==> src/rtl/ctr_wait_monitor.sv <==
// Two-stage level-sensitive wait checker: waits for a non-zero counter, then for a target match,
// timestamping both hits. Optional abort after TIMEOUT wait cycles when CTR_WAIT_TIMEOUT_EN is defined.
module ctr_wait_monitor #(
  parameter int CTR_W   = 4,
  parameter int TS_W    = 16,
  parameter int TIMEOUT = 255
) (
  input  logic             clk,
  input  logic             rst,
  input  logic             start,
  input  logic [CTR_W-1:0] target,
  input  logic [CTR_W-1:0] ctr,
  output logic             busy,
  output logic             hit_nz,
  output logic             hit_tgt,
  output logic [TS_W-1:0]  ts_nz,
  output logic [TS_W-1:0]  ts_tgt,
  output logic             done,
  output logic             timeout
);

  typedef enum logic [1:0] {
    IDLE,
    WAIT_NZ,
    WAIT_TGT,
    DONE
  } state_e;

  state_e             state_q;
  logic [CTR_W-1:0]   target_q;
  logic [TS_W-1:0]    tcount_q;
  logic [TS_W-1:0]    tcount_d;
  logic [TS_W-1:0]    ts_nz_q;
  logic [TS_W-1:0]    ts_tgt_q;
  logic               busy_q;
  logic               hit_nz_q;
  logic               hit_tgt_q;
  logic               done_q;
  logic               timeout_q;
  logic               nz_met;
  logic               tgt_met;

`ifdef CTR_WAIT_TIMEOUT_EN
  localparam logic [TS_W-1:0] TCOUNT_LAST = TS_W'(TIMEOUT - 1);
  logic               tmo_now;
  assign tmo_now = (tcount_q == TCOUNT_LAST);
`endif

  // The wait-cycle counter sticks at all-ones so a long wait never reports a small timestamp.
  assign tcount_d = (tcount_q == '1) ? tcount_q : tcount_q + TS_W'(1);
  assign nz_met   = (ctr != '0);
  assign tgt_met  = (ctr == target_q);

  always_ff @(posedge clk) begin
    if (rst) begin
      state_q   <= IDLE;
      target_q  <= '0;
      tcount_q  <= '0;
      ts_nz_q   <= '0;
      ts_tgt_q  <= '0;
      busy_q    <= 1'b0;
      hit_nz_q  <= 1'b0;
      hit_tgt_q <= 1'b0;
      done_q    <= 1'b0;
      timeout_q <= 1'b0;
    end else begin
      hit_nz_q  <= 1'b0;
      hit_tgt_q <= 1'b0;
      case (state_q)
        IDLE, DONE: begin
          if (start) begin
            state_q   <= WAIT_NZ;
            target_q  <= target;
            tcount_q  <= '0;
            ts_nz_q   <= '0;
            ts_tgt_q  <= '0;
            busy_q    <= 1'b1;
            done_q    <= 1'b0;
            timeout_q <= 1'b0;
          end
        end
        WAIT_NZ: begin
          tcount_q <= tcount_d;
          if (nz_met) begin
            ts_nz_q  <= tcount_q;
            hit_nz_q <= 1'b1;
            // Stage 2 is evaluated on the same edge, so an already-matching counter finishes at once.
            if (tgt_met) begin
              ts_tgt_q  <= tcount_q;
              hit_tgt_q <= 1'b1;
              state_q   <= DONE;
              busy_q    <= 1'b0;
              done_q    <= 1'b1;
            end else begin
              state_q <= WAIT_TGT;
            end
          end
`ifdef CTR_WAIT_TIMEOUT_EN
          else if (tmo_now) begin
            state_q   <= DONE;
            busy_q    <= 1'b0;
            done_q    <= 1'b1;
            timeout_q <= 1'b1;
          end
`endif
        end
        WAIT_TGT: begin
          tcount_q <= tcount_d;
          if (tgt_met) begin
            ts_tgt_q  <= tcount_q;
            hit_tgt_q <= 1'b1;
            state_q   <= DONE;
            busy_q    <= 1'b0;
            done_q    <= 1'b1;
          end
`ifdef CTR_WAIT_TIMEOUT_EN
          else if (tmo_now) begin
            state_q   <= DONE;
            busy_q    <= 1'b0;
            done_q    <= 1'b1;
            timeout_q <= 1'b1;
          end
`endif
        end
        default: begin
          state_q <= IDLE;
          busy_q  <= 1'b0;
        end
      endcase
    end
  end

  assign busy    = busy_q;
  assign hit_nz  = hit_nz_q;
  assign hit_tgt = hit_tgt_q;
  assign ts_nz   = ts_nz_q;
  assign ts_tgt  = ts_tgt_q;
  assign done    = done_q;
  assign timeout = timeout_q;

endmodule

==> config.mk <==
export PLATFORM = asap7
export DESIGN_NAME = ctr_wait_monitor
export DESIGN_NICKNAME = d
export VERILOG_FILES = /design/src/rtl/ctr_wait_monitor.sv
export SDC_FILE = /design/constraint.sdc
export NUM_CORES = 1
export LEC_CHECK = 0
export ABC_AREA = 1
export ABC_CLOCK_PERIOD_IN_PS = 240
export BUFFER_PORTS_ARGS = -buffer_cell BUFx2_ASAP7_75t_R
export CORE_UTILIZATION = 30
export CORNER = BC
export CTS_BUF_LIST = BUFx4_ASAP7_75t_R
export DETAILED_ROUTE_END_ITERATION = 16
export MAX_ROUTING_LAYER = M5
export SLEW_MARGIN = 20
export SYNTH_ARGS = -nofsm -noshare
export SYNTH_HDL_FRONTEND = slang
export SYNTH_SLANG_ARGS = --single-unit
==> constraint.sdc <==
# times in ps, capacitances in fF
create_clock -name clk -period 240 [get_ports clk]
set_input_delay 48 -clock clk [delete_from_list [all_inputs] [get_ports clk]]
set_output_delay 48 -clock clk [all_outputs]
set_load 5 [all_outputs]
; After elaboration in Yosys (flattened, before gate mapping)
; Cells that the tools add are included.
[classes]
bitwise = 1
n_eq_ne = 9
order_cmp = 0
n_mul = 0
n_div = 0
reduce_logical = 11
n_addsub = 1
n_shift = 0
muxes = 25
[ops]
columns = cell, n
row1 = $mux W16, 5
row2 = $pmux W16 S2, 2
row3 = $pmux W16 S3, 1
row4 = $add A16 B1 Y16 const B, 1
row5 = $eq A16 B16 Y1 const B, 1
row6 = $mux W1, 10
row7 = $ne A2 B2 Y1 const B, 4
row8 = $mux W2, 3
row9 = $pmux W1 S3, 2
row10 = $pmux W2 S3, 1
row11 = $reduce_and A2 Y1, 3
row12 = $reduce_and A3 Y1, 2
row13 = $reduce_or A2 Y1, 3
row14 = $eq A2 B2 Y1 const B, 2
row15 = $eq A4 B4 Y1, 1
row16 = $reduce_bool A4 Y1, 1
row17 = $eq A2 B1 Y1 const B, 1
row18 = $logic_not A2 Y1, 1
row19 = $pmux W1 S2, 1
row20 = $reduce_bool A2 Y1, 1
row21 = $not A1 Y1, 1
[totals]
reg_bits = 58
romBits = 0
output_inout_bits = 37
ram_bits = 0
latchBits = 0
n_memories = 0

; Longest topological paths before layout
; Gate-level depths: netlist of run 1.
[logic_depth]
word_depth = 4
ltp_mapped = 9
mapped_depth_nobuf = 9

; Worst setup path before layout of run 1
; Ideal clock, no wire load.
[synth_timing]
kind = register to register
start = register state_q[0]
end = register ts_tgt_q[10], in the netlist ts_tgt[10]
setup_ps = 13.9
setup_slack_ps = 34.3
n_path_buf = 2
path_stages_with_launch = 10
arrival_time_ps = 191.9
path_cell_list = DFFHQNx1 > INVx2 > NAND2x1 > NAND2x2 > BUFx12f > NOR2x2 > AOI21x1 > BUFx6f > NAND2x1 > AOI21x1
[synth_via]
elab_chain_len = 4
word_cells_on_any_way = 9
classes_between = eq/ne (5) / mux (1) / reduce/logical (3)
[synth_rtl]
columns = item, line_no
row1 = from (decl), 29  ; state_e state_q;
row2 = from (signal assigned), 56  ; state_q <= IDLE;
row3 = from (signal assigned), 72  ; state_q <= WAIT_NZ;
row4 = from (signal assigned), 91  ; state_q <= DONE;
row5 = $eq A2 B2 Y1 or $logic_not A2 Y1 (tied branches), 69  ; case (state_q)
row6 = $reduce_or A2 Y1, 69
row7 = $ne A2 B2 Y1 (no line), --
row8 = $reduce_and A2 Y1 (no line), --
row9 = to (signal assigned), 89  ; ts_tgt_q <= tcount_q;
row10 = to (signal assigned), 110  ; ts_tgt_q <= tcount_q;
row11 = to (decl), 34  ; logic [TS_W-1:0] ts_tgt_q;
; Several ways; a longest one is shown, not always the timed one.
; A chain may end at the register's enable or synchronous reset.

; Worst setup path after layout of run 1
[layout_timing]
start = register tcount_q[0]
end = register tcount_q[11]
[layout_via]
elab_chain_len = 3
word_cells_on_any_way = 6
classes_between = add/sub (1) / eq/ne (2) / mux (2) / reduce/logical (1)
[layout_rtl]
columns = item, line_no
row1 = from (decl), 31  ; logic [TS_W-1:0] tcount_q;
row2 = from (signal assigned), 83  ; tcount_q <= tcount_d;
row3 = from (signal assigned), 108  ; tcount_q <= tcount_d;
row4 = $add A16 B1 Y16 or $eq A16 B16 Y1 (tied branches), 50  ; assign tcount_d = (tcount_q == '1) ? tcount_q : tcount_q + TS_W'(1);
row5 = $mux W16 or $ne A2 B2 Y1 (tied branches), --
row6 = $pmux W16 S2 or $reduce_and A2 Y1 (tied branches), --
; Several ways; a longest one is shown, not always the timed one. The select of a mux whose other input is x is not followed.

==> results_dict.tcl, run 1 <==
set metrics [dict create \
    crit_required_ps 284 \
    yosys_warnings 1 \
    drive_gt1_share_pct 25.0 \
    via_count 2837 \
    grt_pass1_wl_um 1360 \
    syn_inst 361 \
    status "completed" \
    cts.clk_slew.worst_paths_ps 15 \
    grt_max_degree 43 \
    rows 45 \
    cts_root_buffer "BUFx4" \
    synth_cell_types 25 \
    hold_viol 0 \
    power_density_nw_per_um2 21300 \
    tns_ps 0 \
    cts_setup_buffers 0 \
    cp_slowest_cell "DFFHQNx1" \
    synth_area_per_cell_sq_um 0.126 \
    drt_iter0_drc 42 \
    core_area_sq_um 149 \
    area_delta_synth_final_pct 15.2 \
    die_x_um 14.3 \
    tightest_slew_ps 84.0 \
    drv_slew 0 \
    slew_headroom_pct 73.8 \
    initial_utilization_pct 30.5 \
    cp-start-kind "register" \
    cts_max_level 3 \
    place.gp.congestion 0.577 \
    power_leakage_nw 30.7 \
    ys_seq_area_share_pct 37.2 \
    netlist_area_sq_um 45.5 \
    criticalPathCategory "register to register" \
    syn_nets 372 \
    ant_nets 0 \
    postLayoutCoreUtil_pct 35.2 \
    cts_made_buffers 9 \
    finalCritPeriodShare_pct 86.9 \
    ir_drop_uv 5820 \
    finalNetCount 422 \
    min_path_type "input port to register" \
    wirelength_um 831 \
    clock_sinks 58 \
    globalRouteOverflowTotal 0 \
    ys_ff_latch 58 \
    cap_violations 0 \
    finalSetupViolations 0 \
    rsz0062_at_grt "no" \
    grt.total_usage_pct 6.77 \
    hold_depth 2 \
    grt_pass1_vias 2739 \
    cts_hold_buf 0 \
    dieArea_sq_um 205 \
    critPathArrivalTime_ps 253 \
    fin_skew_ps 2.76 \
    r2r_cells 7 \
    max_stage_delay_ps 46 \
    cts_resized 0 \
    remaining_drc_errors 0 \
    firstDrtPassIters 2 \
    layout_min_cycle_time_ps 209 \
    cts_buffer_depth 2 \
    crit_path_max_fanout 8 \
    wl_per_cell_um 1.64 \
    die_y_um 14.3 \
    vias_per_cell 5.61 \
    antenna_cells 0 \
    dp_hpwl_um 661 \
    cts_tree "built" \
    insertion_delay_ps 46 \
    io_pins 48 \
    port_buffers 46 \
    crit_path_end_kind "register" \
    max_freq_mhz 4790 \
    crit_chain "NOR2x1, NAND2x1, NOR2x2, AOI21x1, NOR2x2, INVx2, AOI21x1" \
]
report_power, final:
group,switching [mW],leakage (nW),internal (mW),total [mW]
combinational,0.297,20.1,0.127,0.423
sequential,0.0257,9.53,0.409,0.435
clock,0.134,1.04,0.124,0.257
total,0.456,30.7,0.659,1.12
layout make-up:
cell class / count / area, sq um
Clock buffer: 12 / 1.22
Clock inverter: 4 / 0.233
Fill cell: 746 / 96.6
Inverter: 65 / 2.92
Multi-Input combinational cell: 222 / 24.2
Sequential cell: 58 / 16.9
Tap cell: 90 / 2.62
Tie cell: 1 / 0.0437
Timing Repair Buffer: 54 / 4.17
per-layer routing:
| metal | GRT usage, % | wire length, um | vias up |
|---|---|---|---|
| M1 | - | - | 1236 |
| M2 | 12.9 | 404 | 1476 |
| M3 | 8.88 | 356 | 101 |
| M4 | 2.56 | 52 | 24 |
| M5 | 1.28 | 17 | 0 |
| M6 | - | 0 | 0 |
| M7 | - | 0 | - |
critical path, delay by kind of cell (launching register included):
family	cells	cell delay [ps]
AO/OA/AOI/OAI	2	40
buffers and inverters	1	18
flip-flops	1	46
AND/OR/NAND/NOR	4	98
path summary, 6_finish.rpt:
| path | start | endpoint | slack (ps) |
|---|---|---|---|
| setup / recovery | tcount_q[0] | tcount_q[11] | 31 |
| hold / removal | target[0] | target_q[0] | 16 |
| setup reg to reg | tcount_q[0] | tcount_q[11] | 31 |
| hold reg to reg | done | done | 37 |
metrics by stage:
step	power (mW)	instances	setup slack, ps	area (sq um)	hold WS (ps)
finish	1.12	506	31.4	52.4	16.2
global route	1.15	506	26.0	52.4	14.3
CTS	1.12	506	34.4	52.4	15.0
detailed placement	0.874	490	30.0	50.9	36.8
global placement	0.872	490	33.6	50.9	36.8
floorplan	0.834	361	34.3	45.5	35.3
kinds of logic after synthesis:
logic type / after synthesis / synth area share (%)
other: 1 / 0.0962
and+or+nand+nor: 129 / 28.4
adders and majority gates: 1 / 0.289
DFF: 58 / 37.2
buffers and inverters: 80 / 9.39
xor gates and xnor gates: 10 / 3.53
AOI/OAI and AO/OA: 82 / 21.1
Yosys cell counts:
master	count	share of area, %
INVx1	61	5.9
INVx2	3	0.38
DFFHQNx1	58	37
NAND2x2	5	1.6
NAND3x1	16	5.6
AND3x1	5	0.96
INVx3	1	0.16
MAJx2	1	0.29
AO32x1	10	2.6
NOR2x1	39	7.5
OA21x2	7	1.6
AND2x2	3	0.58
OR4x1	1	0.22
TIELOx1	1	0.096
NAND2x1	56	11
XOR2x2	10	3.5
OAI21x1	14	3.6
AOI21x1	43	11
BUFx12f	1	0.58
BUFx6f	1	0.32
AOI22x1	6	1.9
OR2x2	1	0.19
AO21x1	2	0.38
NOR2x2	3	0.96
BUFx2	13	2.1
state kept, by name, summed over array words and instances (netlist names):
signal / flops
target_q: 4
ts_nz: 16
tcount_q: 16
ts_tgt: 16
hit_tgt: 1
busy: 1
state_q: 2
done: 1
hit_nz: 1
cells in the final DEF (no fill, tap or decap), types with 2 or more instances in the layout:
cell type	count
AND2x2	3
AND3x1	5
AO21x1	2
AO32x1	10
AOI21x1	43
AOI22x1	6
BUFx2	46
BUFx3	6
BUFx4	12
BUFx6f	2
DFFHQNx1	58
INVx1	61
INVx2	7
NAND2x1	56
NAND2x2	5
NAND3x1	16
NOR2x1	39
NOR2x2	3
OA21x2	7
OAI21x1	14
XOR2x2	10
Note: power is estimated with default switching activity, not from simulation.
==> run 2, diff against run 1 <==
- BUFFER_PORTS_ARGS: -buffer_cell BUFx2_ASAP7_75t_R -> default
- CORE_ASPECT_RATIO: default -> 0.5
- DONT_BUFFER_PORTS: default -> 1
==> run 2 against run 1 <==
Net effect: wire length grew 1.6%; total power shrank 3.0%; setup slack lost 0.058 ps; cell count shrank 15%; largest cell class unchanged; highest routed layer unchanged; clock skew grew 0.33 ps; fmax is essentially flat; hold slack lost 11 ps; sequential power is essentially flat.
==> results_dict.tcl, run 2 (synthesis results as in run 1) <==
set metrics [dict create \
    status "completed" \
    die_y_um 10.7 \
    fin_area_sq_um 48.0 \
    cts_buffer_depth 2 \
    cts_setup_buffers 0 \
    regArea_sq_um 16.9 \
    area_delta_synth_final_pct 5.58 \
    drive_gt1_share_pct 15.4 \
    slew_headroom_pct 70.9 \
    grt-busiest-layer "M2" \
    cts_made_buffers 9 \
    grt_pass1_vias 2591 \
    power_density_nw_per_um2 22500 \
    final_cells 431 \
    cts_root_buffer "BUFx4" \
    tns_ps 0 \
    finalSetupViolations 0 \
    wl_per_cell_um 1.96 \
    rows 31 \
    cap_violations 0 \
    fin_skew_ps 3.09 \
    wirelength_um 844 \
    antenna_cells 0 \
    dieArea_sq_um 208 \
    core_area_sq_um 145 \
    crit_required_ps 276 \
    m3_usage_pct 8.84 \
    critPathArrivalTime_ps 245 \
    via_count 2706 \
    ir_drop_uv 6710 \
    cts.clk_slew.worst_paths_ps 16 \
    power_leakage_nw 27.7 \
    hold_viol 0 \
    drv_slew 0 \
    placed_cells 414 \
    initial_utilization_pct 31.3 \
    insertion_delay_ps 46 \
    criticalPathCategory "register to register" \
    cp-start-kind "register" \
    firstDrtPassIters 4 \
    finalCritPeriodShare_pct 86.9 \
    tightest_slew_ps 93.0 \
    io_pins 48 \
    use_m2_pct 11.9 \
    grt.total_usage_pct 6.91 \
    crit_path_max_fanout 8 \
    grt_pass1_wl_um 1350 \
    vias_per_cell 6.28 \
    grt_util_m4_pct 3.33 \
    min_path_type "input port to register" \
    ant_nets 0 \
    layout_commonest_cell "INVx1" \
    cts_tree "built" \
    max_freq_mhz 4790 \
    layout_common_cells "INVx1, DFFHQNx1, NAND2x1" \
    multi_input_area_sq_um 24.2 \
    drt_iter0_drc 57 \
    globalRouteOverflowTotal 0 \
    clock_sinks 58 \
    layout_min_cycle_time_ps 209 \
    place.gp.congestion 0.585 \
    placed_cell_area_sq_um 46.5 \
    port_buffers 0 \
    dp_hpwl_um 651 \
    crit_path_end_kind "register" \
    grt_max_degree 44 \
    remaining_drc_errors 0 \
    finalNetCount 375 \
    cts_max_level 3 \
    rsz0062_at_grt "no" \
    fillers 682 \
    die_x_um 19.4 \
]
## run 2: changes by cell type in the layout (fill, tap and decap cells not counted)
cell,before,now
BUFx2,46,1
BUFx6f,2,1
BUFx4,12,11
INVx3,1,2
BUFx3,6,5
## run 2: final timing paths
check,from,endpoint,slack (ps),cells after the start
worst min-delay path,target[1],target_q[1],5,1
worst max register to register,state_q[1],tcount_q[0],31,8
worst min register to register,done,done,37,1
worst max-delay path,state_q[1],tcount_q[0],31,8
## run 2: area by class of cell
class                      instances  share of cell area, %
tie                                1                 0.0911
sequential                        58                   35.2
clock buffer                      11                   2.34
clock inverter                     5                  0.638
tap                               62                   3.77
multi-input combinational        222                   50.5
inverter                          65                   6.07
timing repair buffer               7                   1.37
## run 2: power by group
group	leakage, nW	total (mW)	switching, mW	internal [mW]
Clock	1.02	0.252	0.136	0.116
Sequential	9.53	0.435	0.0254	0.409
Combinational	17.1	0.395	0.287	0.108
Total	27.7	1.08	0.449	0.633
## run 2: metal layers
| metal | part of all wire [%] | wire length (um) |
|---|---|---|
| M7 | 0 | 0 |
| M6 | 0 | 0 |
| M5 | 5.5 | 46 |
| M4 | 9.7 | 82 |
| M3 | 39 | 332 |
| M2 | 45 | 382 |
## run 2: timing repair
item                                   4_1_cts  5_1_grt
hold buffers                                 0        1
gates resized for setup                      0        0
endpoints found under the hold margin        0        1
## run 2: worst max-delay path, stage by stage, from the launching register on
cell,delay (ps)
DFFHQNx1,49
INVx3,14
NAND2x2,12
NAND2x2,15
BUFx3,23
NAND2x1,18
AOI21x1,36
NOR2x1,16
AOI21x1,12
## run 2: through the flow
stage / power [mW] / utilization (%) / worst slack (ps) / hold slack [ps]
5_1_grt: 1.12 / 33.1 / 22.1 / 0.439
6_report: 1.08 / 33.1 / 31.4 / 5.13
3_5_place_dp: 0.845 / 32.1 / 30.8 / 36.7
3_3_place_gp: 0.843 / 32.1 / 32.1 / 36.4
2_1_floorplan: 0.834 / - / 34.3 / 35.3
4_1_cts: 1.09 / 33.0 / 32.6 / 2.37
==> run 3, diff against run 2 <==
- ABC_AREA: 1 -> default
==> run 3 against run 2 <==
Net effect: register-to-register slack barely moved; critical path depth is 3 lower; hold slack gained 3.3 ps; sequential power decreased by 1%; global-route usage is essentially flat; clock-buffer cell count decreased by 2; fmax about the same; utilization fell by 0.32 points; largest power group unchanged.
==> results_dict.tcl, run 3 <==
set metrics [dict create \
    status "completed" \
    wirelength_um 730 \
    netlist_area_sq_um 37.7 \
    synth_common_cells "DFFHQNx1, INVx1, OAI22x1" \
    finalCritPeriodShare_pct 86.9 \
    area_delta_synth_final_pct 7.57 \
    whs_ps 8.42 \
    grt.total_usage_pct 6.88 \
    dp_hpwl_um 562 \
    rows 29 \
    placed_cell_area_sq_um 39.3 \
    firstDrtPassIters 4 \
    ant_nets 0 \
    synth.area.top_cells "DFFHQNx1, OAI22x1, INVx1, AO21x1, AND2x2" \
    syn_nets 291 \
    async_reset_ff_share_pct 0 \
    fin_skew_ps 2.94 \
    layout_common_cells "DFFHQNx1, INVx1, OAI22x1" \
    rsz0062_at_grt "no" \
    cts_tree "built" \
    max_stage_delay_ps 54 \
    grt_pass1_vias 2356 \
    synth-main-ff-cell "DFFHQNx1" \
    place.gp.congestion 0.570 \
    dieArea_sq_um 177 \
    slew_headroom_pct 74.6 \
    critPathBufInv 0 \
    antenna_cells 0 \
    crit_path_max_fanout 9 \
    insertion_delay_ps 45 \
    cp_slowest_cell "OR5x1" \
    crit_required_ps 278 \
    cts_buffer_depth 2 \
    yosys_warnings 1 \
    finalNetCount 302 \
    cp-start-kind "register" \
    vias_per_cell 6.93 \
    io_pins 48 \
    core_area_sq_um 124 \
    min_path_type "input port to register" \
    ys_seq_area_share_pct 44.8 \
    wl_per_cell_um 2.07 \
    port_buffers 0 \
    layout_commonest_cell "DFFHQNx1" \
    ir_drop_uv 4430 \
    final_cells 352 \
    cts_resized 0 \
    place_ws_ps 29.2 \
    initial_utilization_pct 30.5 \
    drt_iter0_drc 53 \
    fin_area_sq_um 40.6 \
    via_count 2439 \
    drv_slew 0 \
    synth.most_common_cell "DFFHQNx1" \
    cts_root_buffer "BUFx4" \
    finalSetupViolations 0 \
    critPathArrivalTime_ps 247 \
    remaining_drc_errors 0 \
    m2_length_um 282 \
    cap_violations 0 \
    postLayoutCoreUtil_pct 32.8 \
    tns_ps 0 \
    critPathTopFamily "simple AND/OR/NAND/NOR gates" \
    power_density_nw_per_um2 23700 \
    syn_inst 280 \
    cts.clk_slew.worst_paths_ps 14 \
    synth_top_area_share_pct 44.8 \
    die_x_um 17.9 \
    criticalPathCategory "register to register" \
    cts_made_buffers 9 \
    synth_cell_types 31 \
    clock_sinks 58 \
    max_freq_mhz 4790 \
    globalRouteOverflowTotal 0 \
    cts_max_level 3 \
    die_y_um 9.93 \
    power_leakage_nw 24.1 \
    grt_pass1_wl_um 1180 \
    layout_min_cycle_time_ps 209 \
    crit_path_end_kind "register" \
    yosys.area.top_type "DFFHQNx1" \
    report.power.total_mw 0.961 \
    placed_cells 337 \
    hold_viol 0 \
    fin_ws_ps 31.3 \
    drive_gt1_share_pct 25.5 \
    wl_m3_um 340 \
    tightest_slew_ps 81.4 \
    dr_wl_m4_um 73 \
    fillers 562 \
    crit_chain "OR5x1, NOR2x1, AO32x1, AO21x1, OA21x2" \
    grt_max_degree 21 \
    ys_ff_latch 58 \
    synth_area_per_cell_sq_um 0.135 \
]
[run 3: cell type report]
cell class / instances / area [sq um] / share of cell area [%]
clock buffers: 9 / 0.919 / 2.26
clock inverters: 5 / 0.306 / 0.754
inverters: 52 / 2.27 / 5.60
multi-input cells: 148 / 16.6 / 40.8
flip-flops and latches: 58 / 16.9 / 41.7
well taps: 58 / 1.69 / 4.17
tie cells: 1 / 0.0437 / 0.108
repair buffers: 21 / 1.88 / 4.63
[run 3: power breakdown]
part / switching, mW / internal [mW] / leakage (nW)
registers: 0.0203 / 0.408 / 9.54
clock network: 0.130 / 0.0965 / 0.864
logic: 0.188 / 0.119 / 13.7
[run 3: metal layers]
metal  track usage [%]  part of all wire, %  vias to the layer above
M7                   -                    0                        -
M5                2.07                  4.4                        0
M1                   -                    -                      958
M3                9.76                   47                      135
M4                2.83                   10                       38
M2                11.3                   39                     1308
M6                   -                    0                        0
[run 3: cell families (layout without fill, tap and decap cells)]
logic type / count (synthesis) / count (layout) / synth area share, %
AOI/OAI and AO/OA: 80 / 80 / 25.7
xor gates and xnor gates: 6 / 6 / 2.55
buffers and inverters: 73 / 87 / 11.2
DFF: 58 / 58 / 44.8
other: 1 / 1 / 0.116
and+or+nand+nor: 62 / 62 / 15.6
[run 3: what timing repair did]
item                      4_1_cts  5_1_grt
setup buffers                   0        0
hold buffers                    1        0
hold endpoints to repair        1        0
[run 3: path summary, 6_finish.rpt]
kind                     from      endpoint  slack (ps)  cells after the start
setup / recovery  tcount_q[3]  tcount_q[11]          31                      5
hold / removal          start    state_q[0]           8                      2
setup reg to reg  tcount_q[3]  tcount_q[11]          31                      5
hold reg to reg    ts_tgt[13]    ts_tgt[13]          36                      1
